### src/rtl/scalar_mem_pkg.sv
// Shared types and default sizes for the scalar memory controller and its RAM.
package scalar_mem_pkg;

  localparam int DEF_ADDR_W    = 24;
  localparam int DEF_DATA_W    = 24;
  localparam int DEF_MEM_DEPTH = 2 ** 16;

  // Wide enough for the largest load value, RD_LAT-1 = 2.
  localparam int CNT_W = 2;

  typedef enum logic [2:0] {
    IDLE  = 3'd0,
    WRITE = 3'd1,
    READ  = 3'd2,
    WAIT  = 3'd3,
    RESP  = 3'd4
  } state_e;

endpackage

### src/rtl/scalar_mem_ctrl.sv
// Request/response controller for a scalar synchronous RAM with RD_LAT read
// latency. Define SCALAR_MEM_CTRL_ADDR_CHECK_EN to reject addresses >= MEM_DEPTH.
module scalar_mem_ctrl
  import scalar_mem_pkg::*;
#(
  parameter int ADDR_W    = DEF_ADDR_W,
  parameter int DATA_W    = DEF_DATA_W,
  parameter int RD_LAT    = 1,
  parameter int MEM_DEPTH = DEF_MEM_DEPTH
) (
  input  logic              clk,
  input  logic              rst,
  input  logic              req_valid,
  output logic              req_ready,
  input  logic              req_we,
  input  logic [ADDR_W-1:0] req_addr,
  input  logic [DATA_W-1:0] req_wdata,
  output logic              rsp_valid,
  input  logic              rsp_ready,
  output logic [DATA_W-1:0] rsp_rdata,
  output logic              rsp_err,
  output logic [ADDR_W-1:0] mem_address,
  output logic [DATA_W-1:0] mem_data,
  output logic              mem_rden,
  output logic              mem_wren,
  input  logic [DATA_W-1:0] mem_q
);

`ifdef SCALAR_MEM_CTRL_ADDR_CHECK_EN
  localparam bit ADDR_CHECK = 1'b1;
`else
  localparam bit ADDR_CHECK = 1'b0;
`endif

  localparam logic [ADDR_W:0] DEPTH_LIM = (ADDR_W + 1)'(MEM_DEPTH);

  state_e            state_q, state_d;
  logic [CNT_W-1:0]  cnt_q, cnt_d;
  logic [ADDR_W-1:0] addr_q, addr_d;
  logic [DATA_W-1:0] data_q, data_d;
  logic [DATA_W-1:0] rdata_q, rdata_d;
  logic              valid_q, valid_d;
  logic              err_q, err_d;
  logic              rden_q, rden_d;
  logic              wren_q, wren_d;
  logic              out_of_range;

  // Constant-false when range checking is compiled out, so every address is forwarded.
  assign out_of_range = ADDR_CHECK && ({1'b0, req_addr} >= DEPTH_LIM);

  // NOTE: every signal written here gets a default first, so no path through
  // the case statement can leave one unassigned and infer a latch.
  always_comb begin
    state_d = state_q;
    cnt_d   = cnt_q;
    addr_d  = addr_q;
    data_d  = data_q;
    rdata_d = rdata_q;
    valid_d = valid_q;
    err_d   = err_q;
    rden_d  = 1'b0;
    wren_d  = 1'b0;

    unique case (state_q)
      IDLE: begin
        if (req_valid) begin
          addr_d = req_addr;
          data_d = req_wdata;
          if (out_of_range) begin
            state_d = RESP;
            valid_d = 1'b1;
            err_d   = 1'b1;
            rdata_d = '0;
          end else if (req_we) begin
            state_d = WRITE;
            wren_d  = 1'b1;
          end else begin
            state_d = READ;
            rden_d  = 1'b1;
          end
        end
      end
      WRITE: state_d = IDLE;
      READ: begin
        state_d = WAIT;
        cnt_d   = CNT_W'(RD_LAT - 1);
      end
      WAIT: begin
        // mem_q is valid on the cycle the counter reaches zero.
        if (cnt_q == '0) begin
          rdata_d = mem_q;
          valid_d = 1'b1;
          err_d   = 1'b0;
          state_d = RESP;
        end else begin
          cnt_d = cnt_q - CNT_W'(1);
        end
      end
      RESP: begin
        if (rsp_ready) begin
          valid_d = 1'b0;
          err_d   = 1'b0;
          state_d = IDLE;
        end
      end
      default: state_d = IDLE;
    endcase
  end

  // NOTE: sequential state uses non-blocking assignments so every flop
  // samples its pre-edge _d value, independent of statement order.
  always_ff @(posedge clk) begin
    if (rst) begin
      state_q <= IDLE;
      cnt_q   <= '0;
      addr_q  <= '0;
      data_q  <= '0;
      rdata_q <= '0;
      valid_q <= 1'b0;
      err_q   <= 1'b0;
      rden_q  <= 1'b0;
      wren_q  <= 1'b0;
    end else begin
      state_q <= state_d;
      cnt_q   <= cnt_d;
      addr_q  <= addr_d;
      data_q  <= data_d;
      rdata_q <= rdata_d;
      valid_q <= valid_d;
      err_q   <= err_d;
      rden_q  <= rden_d;
      wren_q  <= wren_d;
    end
  end

  assign req_ready   = (state_q == IDLE);
  assign rsp_valid   = valid_q;
  assign rsp_rdata   = rdata_q;
  assign rsp_err     = err_q;
  assign mem_address = addr_q;
  assign mem_data    = data_q;
  assign mem_rden    = rden_q;
  assign mem_wren    = wren_q;

endmodule

### config.mk
export PLATFORM = ihp-sg13g2
export DESIGN_NAME = scalar_mem_ctrl
export DESIGN_NICKNAME = d
export VERILOG_FILES = /design/src/rtl/scalar_mem_pkg.sv /design/src/rtl/scalar_mem_ctrl.sv
export SDC_FILE = /design/constraint.sdc
export NUM_CORES = 1
export LEC_CHECK = 0
export BUFFER_PORTS_ARGS = -buffer_cell sg13g2_buf_2
export CAP_MARGIN = 25
export CELL_PAD_IN_SITES_DETAIL_PLACEMENT = 1
export CELL_PAD_IN_SITES_GLOBAL_PLACEMENT = 1
export CORE_MARGIN = 30
export CORE_UTILIZATION = 35
export CTS_BUF_LIST = sg13g2_buf_16
export CTS_CLUSTER_DIAMETER = 30
export DETAILED_ROUTE_END_ITERATION = 10
export PLACE_DENSITY = 0.83
export SETUP_SLACK_MARGIN = 0.4
export SLEW_MARGIN = 10
export SYNTH_ARGS = -nofsm -noshare
export SYNTH_HDL_FRONTEND = slang
export SYNTH_SLANG_ARGS = --single-unit
### constraint.sdc
create_clock -name clk -period 1.05 [get_ports clk]
set_input_delay 0.1575 -clock clk [delete_from_list [all_inputs] [get_ports clk]]
set_output_delay 0.1575 -clock clk [all_outputs]
set_load 0.03 [all_outputs]
==> results.json, run 1 <==
{
  "status": "finished with violations",
  "violations": "max-fanout violations",
  "core_area_mm2": 0.0189,
  "syn_area_mm2": 0.00680,
  "drive_above_1_share_pct": 44.2,
  "power_density_mw_per_mm2": 753,
  "numCtsBuffers": 17,
  "clkPwrFrac_pct": 36.3,
  "finalSetupViolCount": 0,
  "wire_per_inst_um": 35.6,
  "vias_per_cell": 5.52,
  "cellLeakagePower_nw": 449,
  "fmax_mhz": 997,
  "die_area_mm2": 0.0398,
  "grt_pass1_wl_mm": 37.5,
  "globalplace.congestion": 0.555,
  "first_pass_iters": 4,
  "relSlewSlack_pct": 90.9,
  "crit_arrival_ns": 1.09,
  "fin_crit_sh_pct": 95.5,
  "initial_core_util_pct": 36.0,
  "antenna_found_initial": 0,
  "tritoncts": "done",
  "clock_latency_ns": 0.22,
  "top_usage_layer": "Metal2",
  "syn_avg_cell_area_um2": 18.3,
  "ff_latch_area_mm2": 0.00406,
  "hold_viol": 0,
  "num_antenna_cells": 0,
  "drc": 0,
  "synth_top_area_share_pct": 57.6,
  "taps": 0,
  "tightest_slew_ns": 0.227,
  "portBuffers": 152,
  "maxCapViolations": 0,
  "cp_max_fo": 7,
  "power_frac_comb_pct": 17.6,
  "slowest_delay_ns": 0.20,
  "htreeDepth": 4,
  "placed_area_mm2": 0.00915,
  "ctsRootBufferMaster": "buf_16",
  "synth_area_leaders": "dfrbpq_1 (58%), a21oi_1 (7.1%), o21ai_1 (6.9%)",
  "use_metal4_pct": 0.279,
  "clock_path_buffers": 2,
  "start_kind": "register",
  "grt_overflow": 0,
  "cp_num_buf_inv": 3,
  "metal3_usage_pct": 11.9,
  "place_hpwl_mm": 16.4,
  "drv_fanout": 1,
  "std_cell_rows": 36,
  "fin_total_pwr_mw": 9.70,
  "grt_util_metal2_pct": 24.2,
  "crit_required_ns": 1.14,
  "syn_inst": 372,
  "cts_hold_buf": 0,
  "grt_pass1_vias": 4482,
  "fin_crit_ns": 1.00,
  "internal_power_mw": 7.71,
  "cts.reportedPaths.clkPinSlew_ns": 0.03,
  "die_h_um": 199,
  "synth.yosys.seq_area_share_pct": 57.6,
  "path_class": "reg2reg",
  "rsz0062_at_grt": "true",
  "stdcell_area_mm2": 0.0129,
  "io-pin-count": 154,
  "vias": 4223,
  "post-route-util_pct": 68.2,
  "worst_setup_path_end_kind": "register",
  "postRouteWirelength_mm": 27.2,
  "finalClockSkew_ns": 0.00518,
  "die_w_um": 199,
  "hold_path.class": "in2reg",
  "nFillCells": 1112,
  "path_cells": "buf_8 > nor2_2 > buf_8 > buf_8 > nand3_1 > a21oi_2",
  "crit_path_top_delay_cell": "dfrbpq_2",
  "yosys.cell_types.count": 27,
  "slew_violations": 0,
  "syn_to_final_growth_pct": 89.3,
  "fin_nets": 829,
  "multi_input_area_mm2": 0.00263,
  "cp_top_family": "buffers and inverters",
  "clock-sinks": 80,
  "grt_usage_pct": 8.75,
  "initialDrtViolationCount": 300,
  "p_seq_share_pct": 46.1,
  "crit_top_cell": "buf_8",
  "p_sw_mw": 1.99,
  "ant_nets": 0,
  "ys_seq_elements": 80,
  "fin_cells": 765,
  "netSwitchingFraction_pct": 20.5,
  "yosysWarningCount": 1,
  "ir_worst_vdd_uv": 12800,
  "yosys.area.top_type": "dfrbpq_1",
  "final_cell_mix": "buf_8 (107), buf_1 (107), buf_2 (91)",
  "grt_max_degree": 17,
  "dp_cells": 633
}
## repair_timing
item	4_1_cts	5_1_grt
hold endpoints to repair	0	0
setup endpoints to repair	155	156
resized for setup	317	28
pin swaps	72	56
setup buffers	74	26
## final cells by class
type / count / share of cell area [%]
clock inverter: 15 / 0.634
multi-input combinational: 247 / 20.4
clock buffer: 17 / 5.99
inverter: 4 / 0.169
tie: 81 / 4.56
sequential: 80 / 31.5
timing repair buffer: 321 / 36.7
## cells in the mapped netlist
library cell,n
a21oi_1,53
inv_1,4
a221oi_1,2
nand3_1,48
nor3_2,1
nor2b_1,49
buf_2,5
mux2_1,20
nand3b_1,1
dfrbpq_1,80
buf_4,2
a21o_1,1
or3_2,2
and2_1,1
nand2b_1,3
nor2_1,3
o21ai_1,52
tielo,1
mux2_2,4
nor4_1,2
buf_1,30
nor3_1,1
nand2b_2,2
buf_8,2
or2_1,1
nand2_1,1
tiehi,1
## metrics by stage
step / setup WS, ns / setup TNS (ns) / hold WS (ns)
after global placement: 0.0729 / 0 / 0.288
after CTS: 0.0762 / 0 / 0.0761
after detailed placement: 0.0258 / 0 / 0.295
after floorplan: 0.0622 / 0 / 0.214
after global routing: -0.0116 / -0.0116 / 0.0945
final: 0.0469 / 0 / 0.103
## power by group through the flow
stage	Combinational, mW	Clock [mW]	Sequential [mW]
4_1_cts	1.54	3.53	4.45
3_5_place_dp	0.938	0	4.42
5_1_grt	1.81	3.67	4.47
2_1_floorplan	0.615	0	4.54
6_report	1.71	3.52	4.47
3_3_place_gp	0.906	0	4.41
## metal layers
layer   share of wire [%]  wire [um]
Metal2                 59      16100
Metal3                 37      10100
Metal4                3.9       1050
Metal5                  0          0
## worst reg2reg max path, stage delays in order, from the launching register on
cell and delay [ns]:
dfrbpq_2 0.20, buf_8 0.08, nor2_2 0.12, buf_8 0.13, buf_8 0.08, nand3_1 0.17, a21oi_2 0.10
## path summary, 6_finish.rpt
check | startpoint | end | slack (ns) | cells past startpoint
worst max-delay path | state_q[1] | mem_data[4] | 0.05 | 6
worst min-delay path | req_we | mem_rden | 0.10 | 2
worst max register to register | state_q[1] | mem_data[4] | 0.05 | 6
worst min register to register | mem_address[7] | mem_address[7] | 0.32 | 2
## sequential cells by signal, summed over array words and instances, names as in the netlist
register	cells
mem_data	24
mem_wren	1
cnt_q	2
mem_address	24
mem_rden	1
rsp_rdata	24
rsp_valid	1
state_q	3
## cell families (layout without fill, tap and decap cells)
kind of cell           after synthesis  in the layout  synth area share [%]
multiplexers                        24             24                  6.51
other                                2             81                 0.213
buffers and inverters               43            357                  5.31
AND/OR/NAND/NOR                    115            115                  15.8
flip-flops                          80             80                  57.6
AO/OA/AOI/OAI                      108            108                  14.6
No activity file was read; power rests on OpenSTA's default activity.
==> run 2: changes to the inputs <==
--- a/config.mk
+++ b/config.mk
@@ -5,12 +5,13 @@
 export SDC_FILE = /design/constraint.sdc
 export NUM_CORES = 1
 export LEC_CHECK = 0
+export ABC_AREA = 1
 export BUFFER_PORTS_ARGS = -buffer_cell sg13g2_buf_2
 export CAP_MARGIN = 25
 export CELL_PAD_IN_SITES_DETAIL_PLACEMENT = 1
 export CELL_PAD_IN_SITES_GLOBAL_PLACEMENT = 1
 export CORE_MARGIN = 30
-export CORE_UTILIZATION = 35
+export CORE_UTILIZATION = 34
 export CTS_BUF_LIST = sg13g2_buf_16
 export CTS_CLUSTER_DIAMETER = 30
 export DETAILED_ROUTE_END_ITERATION = 10
==> run 2 against run 1 <==
  * Utilization shrank 1.7 points
  * Non-clock buffer count shrank 8
  * The flow finishes with violations (max-fanout violations, negative setup slack)
  * Register-to-register slack lost 0.06 ns
  * Highest routed layer unchanged
  * Flip-flop and latch count is the same
  * Worst setup slack lost 0.062 ns
  * Largest power group unchanged
  * Worst hold slack gained 0.0071 ns
  * Sequential share of layout area grew 1.4 points
==> results.json, run 2 <==
{
  "layout_commonest_cell": "buf_1",
  "vias": 3888,
  "power_density_mw_per_mm2": 794,
  "synth.yosys.seq_area_share_pct": 61.6,
  "postRouteWirelength_mm": 24.8,
  "fin_crit_sh_pct": 101,
  "clock_latency_ns": 0.21,
  "clock_path_buffers": 2,
  "slew_violations": 0,
  "grt_overflow": 0,
  "place_hpwl_mm": 15.1,
  "die_area_mm2": 0.0387,
  "start_kind": "register",
  "cellLeakagePower_nw": 453,
  "nFillCells": 1145,
  "std_cell_rows": 36,
  "ys_seq_elements": 80,
  "cp-startpoint": "state_q[2]",
  "ys.flop_type": "dfrbpq_1",
  "worst_setup_path_end_kind": "register",
  "path_class": "reg2reg",
  "clock-sinks": 80,
  "synth_top_area_share_pct": 61.6,
  "numCtsBuffers": 17,
  "grt_usage_pct": 7.59,
  "cts.reportedPaths.clkPinSlew_ns": 0.03,
  "syn_to_final_growth_pct": 94.0,
  "fin_total_pwr_mw": 9.81,
  "crit_required_ns": 1.14,
  "hp-start": "req_we",
  "hold_path.class": "in2reg",
  "globalplace.congestion": 0.566,
  "synth_area_leaders": "dfrbpq_1 (62%), o21ai_1 (10%), a21oi_1 (10%)",
  "post_synth_most_frequent_cells": "dfrbpq_1 (80), inv_1 (80), o21ai_1 (72)",
  "cp_max_fo": 7,
  "yosys.area.top_type": "dfrbpq_1",
  "grt_max_degree": 17,
  "first_pass_iters": 4,
  "ant_nets": 0,
  "hold_viol": 0,
  "yosysWarningCount": 1,
  "final_cell_mix": "buf_1 (104), buf_8 (103), inv_1 (93)",
  "stdcell_area_mm2": 0.0124,
  "dp_cells": 623,
  "timing.hold.ws_ns": 0.110,
  "fmax_mhz": 939,
  "drv_fanout": 1,
  "taps": 0,
  "finalSetupTns_ns": -0.0221,
  "vias_per_cell": 5.11,
  "ir_worst_vdd_uv": 8740,
  "worst_slack_ns": -0.0149,
  "antenna_found_initial": 0,
  "placed_area_mm2": 0.00859,
  "syn_inst": 363,
  "fin_cells": 761,
  "drc": 0,
  "syn_avg_cell_area_um2": 17.5,
  "yosys.cell_types.count": 23,
  "post-route-util_pct": 66.6,
  "die_h_um": 197,
  "finalSetupViolCount": 3,
  "finalClockSkew_ns": 0.00414,
  "tritoncts": "done",
  "die_w_um": 197,
  "rsz0062_at_grt": "true",
  "fin_nets": 825,
  "core_area_mm2": 0.0186,
  "initialDrtViolationCount": 240,
  "violations": "max-fanout violations, negative setup slack",
  "grt_pass1_vias": 3909,
  "ctsRootBufferMaster": "buf_16",
  "fin_crit_ns": 1.06,
  "relSlewSlack_pct": 92.7,
  "dp_slack_ns": -0.0360,
  "drive_above_1_share_pct": 44.8,
  "r2r-start": "state_q[2]",
  "num_antenna_cells": 0,
  "io-pin-count": 154,
  "maxCapViolations": 0,
  "status": "finished with violations",
  "portBuffers": 152,
  "initial_core_util_pct": 34.3,
  "syn_area_mm2": 0.00637,
  "htreeDepth": 4,
  "tightest_slew_ns": 0.182,
  "cts_hold_buf": 0,
  "wire_per_inst_um": 32.6,
  "grt_pass1_wl_mm": 31.9,
  "crit_arrival_ns": 1.15
}
[run 2: cell count changes after synthesis, moves of 5 or more]
cell,delta
nand3_1,-47
inv_1,+76
nor2b_1,-46
o21ai_1,+20
buf_1,-24
buf_4,+6
a21oi_2,+8
a21oi_1,+17
mux2_1,-20
nor2_1,+5
[run 2: worst paths after layout]
path                                        end  slack [ns]  cells after the start
worst max register to register  mem_address[13]       -0.01                      7
worst min register to register     mem_data[10]        0.31                      2
worst max-delay path            mem_address[13]       -0.01                      7
worst min-delay path                   mem_rden        0.11                      2
[run 2: cells by family (layout without fill, tap and decap cells)]
group	after synthesis	in the layout	synth area share (%)
DFF	80	80	61.6
other	2	81	0.228
and+or+nand+nor	23	23	3.39
AOI/OAI and AO/OA	151	151	22.2
buffers and inverters	107	426	12.6
[run 2: metal layers]
metal	track usage, %	up-vias	wire [um]
Metal1	-	1936	-
Metal2	21.9	1877	15900
Metal3	9.84	75	8450
Metal4	0	0	462
Metal5	0	-	0
[run 2: final cells by class]
| type | instances | area [um2] | share of cell area [%] |
|---|---|---|---|
| clock buffers | 17 | 771 | 6.24 |
| clock inverters | 15 | 81.6 | 0.661 |
| inverters | 81 | 454 | 3.67 |
| multi-input cells | 174 | 1730 | 14.0 |
| flip-flops and latches | 80 | 4060 | 32.9 |
| tie cells | 81 | 588 | 4.76 |
| repair buffers | 313 | 4660 | 37.8 |
[run 2: what timing repair did]
item,CTS,global route
pin swaps,20,23
setup endpoints to repair,155,156
setup buffers,62,44
resized for setup,287,48
[run 2: worst max-delay path: stages (launching register included)]
cell and delay (ns):
dfrbpq_2 0.21, nor2_2 0.07, nand3_1 0.14, buf_8 0.14, buf_16 0.09, buf_8 0.07, o21ai_1 0.15, a21oi_2 0.06
[run 2: where the power goes]
group | switching (mW) | internal [mW] | total [mW]
Clock | 1.09 | 2.38 | 3.47
Sequential | 0.124 | 4.48 | 4.60
Combinational | 0.792 | 0.944 | 1.74
==> run 3: changes to the inputs <==
--- a/config.mk
+++ b/config.mk
@@ -11,11 +11,11 @@
 export CELL_PAD_IN_SITES_DETAIL_PLACEMENT = 1
 export CELL_PAD_IN_SITES_GLOBAL_PLACEMENT = 1
 export CORE_MARGIN = 30
-export CORE_UTILIZATION = 34
+export CORE_UTILIZATION = 38
 export CTS_BUF_LIST = sg13g2_buf_16
 export CTS_CLUSTER_DIAMETER = 30
 export DETAILED_ROUTE_END_ITERATION = 10
-export PLACE_DENSITY = 0.83
+export PLACE_DENSITY = 0.87
 export SETUP_SLACK_MARGIN = 0.4
 export SLEW_MARGIN = 10
 export SYNTH_ARGS = -nofsm -noshare
==> constraint.sdc (replaced) <==
create_clock -name clk -period 1.2 [get_ports clk]
set_input_delay 0.18 -clock clk [delete_from_list [all_inputs] [get_ports clk]]
set_output_delay 0.18 -clock clk [all_outputs]
set_load 0.03 [all_outputs]
==> run 3 against run 2 <==
  * The flow finishes with violations (max-fanout violations)
  * Worst hold slack better by 0.013 ns
  * Critical path depth is 3 higher
  * Count of clock-buffer cells in the layout stayed put
  * Sequential share of layout area is 5.9 points higher
  * Via count is 14% lower
  * Die area is 7.4% lower
  * Final cell count is 12% lower
  * Cell area is 18% lower
  * Highest routed layer unchanged
==> results.json, run 3 (synthesis gave the netlist of run 2 again) <==
{
  "status": "finished with violations",
  "violations": "max-fanout violations",
  "start_kind": "register",
  "core_area_mm2": 0.0166,
  "clock_path_buffers": 2,
  "finalSetupViolCount": 0,
  "clkPwrFrac_pct": 37.6,
  "nFillCells": 1117,
  "ff_latch_area_mm2": 0.00392,
  "dp_cells": 608,
  "crit_required_ns": 1.29,
  "clock_latency_ns": 0.22,
  "die_h_um": 189,
  "grt_pass1_vias": 3482,
  "path_class": "reg2reg",
  "fin_crit_ns": 1.04,
  "numCtsBuffers": 17,
  "finalSetupTns_ns": 0,
  "top_usage_layer": "Metal2",
  "ctsRootBufferMaster": "buf_16",
  "initial_core_util_pct": 38.4,
  "crit_arrival_ns": 1.13,
  "drive_above_1_share_pct": 35.7,
  "initialDrtViolationCount": 156,
  "std_cell_rows": 34,
  "multi_input_area_mm2": 0.00167,
  "die_area_mm2": 0.0359,
  "fin_nets": 732,
  "place_hpwl_mm": 14.6,
  "grt_pass1_wl_mm": 27.2,
  "ff2ff_setup_slack_ns": 0.16,
  "syn_to_final_growth_pct": 58.9,
  "grt_util_metal2_pct": 19.2,
  "drc": 0,
  "worst_setup_path_end_kind": "register",
  "rsz0062_at_grt": "true",
  "worst_slack_ns": 0.159,
  "globalplace.congestion": 0.588,
  "grt_max_degree": 17,
  "num_antenna_cells": 0,
  "htreeDepth": 4,
  "clock-sinks": 80,
  "maxCapViolations": 0,
  "tightest_slew_ns": 0.184,
  "ant_nets": 0,
  "portBuffers": 152,
  "post-route-util_pct": 61.0,
  "finalClockSkew_ns": 0.0111,
  "cts.reportedPaths.clkPinSlew_ns": 0.02,
  "fin_cells": 667,
  "power_density_mw_per_mm2": 793,
  "grt_overflow": 0,
  "vias": 3345,
  "grt_usage_pct": 7.02,
  "cp_max_fo": 7,
  "ir_worst_vdd_uv": 24100,
  "taps": 0,
  "internal_power_mw": 6.42,
  "tritoncts": "done",
  "dp_slack_ns": 0.0816,
  "hold_viol": 0,
  "antenna_found_initial": 0,
  "cts_hold_buf": 0,
  "p_sw_mw": 1.60,
  "postRouteWirelength_mm": 20.0,
  "first_pass_iters": 4,
  "slew_violations": 0,
  "wire_per_inst_um": 30.0,
  "metal3_usage_pct": 9.80,
  "die_w_um": 189,
  "fmax_mhz": 960,
  "power_frac_comb_pct": 13.4,
  "layout_commonest_cell": "buf_2",
  "fin_crit_sh_pct": 86.8,
  "final_cell_mix": "buf_2 (160), inv_1 (93), tiehi (80)",
  "use_metal4_pct": 0.135,
  "hold_path.class": "in2reg",
  "vias_per_cell": 5.01,
  "relSlewSlack_pct": 92.7,
  "cellLeakagePower_nw": 415,
  "netSwitchingFraction_pct": 20.0,
  "drv_fanout": 1,
  "p_seq_share_pct": 49.0,
  "io-pin-count": 154
}
run 3: cell count changes in the layout (fill, tap and decap cells not counted), moves of 2 or more:
cell and delta:
buf_4 +4, dfrbpq_2 -74, a21oi_2 -8, nor2_1 +3, dfrbpq_1 +74, nor2_2 -3
buf_8 -88, a21oi_1 +8, buf_1 -77, buf_16 -2, buf_2 +70
run 3: repair_timing:
item,in CTS,in global routing
gates cloned,0,0
pin swaps,14,18
resized for setup,56,26
setup buffers,14,14
setup endpoints to repair,79,79
run 3: through the flow:
stage	hold WS [ns]	cell area (um2)	total power, mW
after CTS	0.101	9710	7.91
final	0.123	10100	8.02
after global routing	0.118	10100	8.27
after detailed placement	0.276	8360	4.76
after global placement	0.273	8360	4.73
after floorplan	0.236	6940	4.42
run 3: path summary, 6_finish.rpt:
| path | start | cells after the start | to |
|---|---|---|---|
| worst max-delay path | state_q[1] | 10 | rsp_valid |
| worst min-delay path | req_we | 2 | mem_rden |
| worst max register to register | state_q[1] | 10 | rsp_valid |
| worst min register to register | mem_data[22] | 2 | mem_data[22] |
run 3: power by group through the flow:
| stage | clock (mW) | sequential [mW] | combinational [mW] |
|---|---|---|---|
| 5_1_grt | 3.17 | 3.94 | 1.16 |
| 3_5_place_dp | 0 | 3.96 | 0.806 |
| 3_3_place_gp | 0 | 3.95 | 0.779 |
| 4_1_cts | 3.05 | 3.93 | 0.929 |
| 6_report | 3.02 | 3.93 | 1.07 |
| 2_1_floorplan | 0 | 4.12 | 0.303 |
run 3: layer usage:
layer,vias to the layer above,wire [um]
Metal2,1560,12200
Metal3,41,7330
Metal1,1744,-
Metal4,0,466
Metal5,-,0
run 3: cell type report:
cell class | count | area share, %
repair buffers | 220 | 26.0
flip-flops and latches | 80 | 38.8
multi-input cells | 174 | 16.6
inverters | 81 | 4.43
tie cells | 81 | 5.81
clock buffers | 17 | 7.62
clock inverters | 14 | 0.753
run 3: worst max-delay path, stage by stage, from the launching register on:
cell,delay (ns)
dfrbpq_2,0.19
inv_4,0.03
nor2_2,0.08
nand2_2,0.08
nor2b_2,0.07
buf_8,0.10
buf_16,0.08
buf_1,0.08
buf_8,0.08
a21oi_1,0.04
nor2_1,0.08
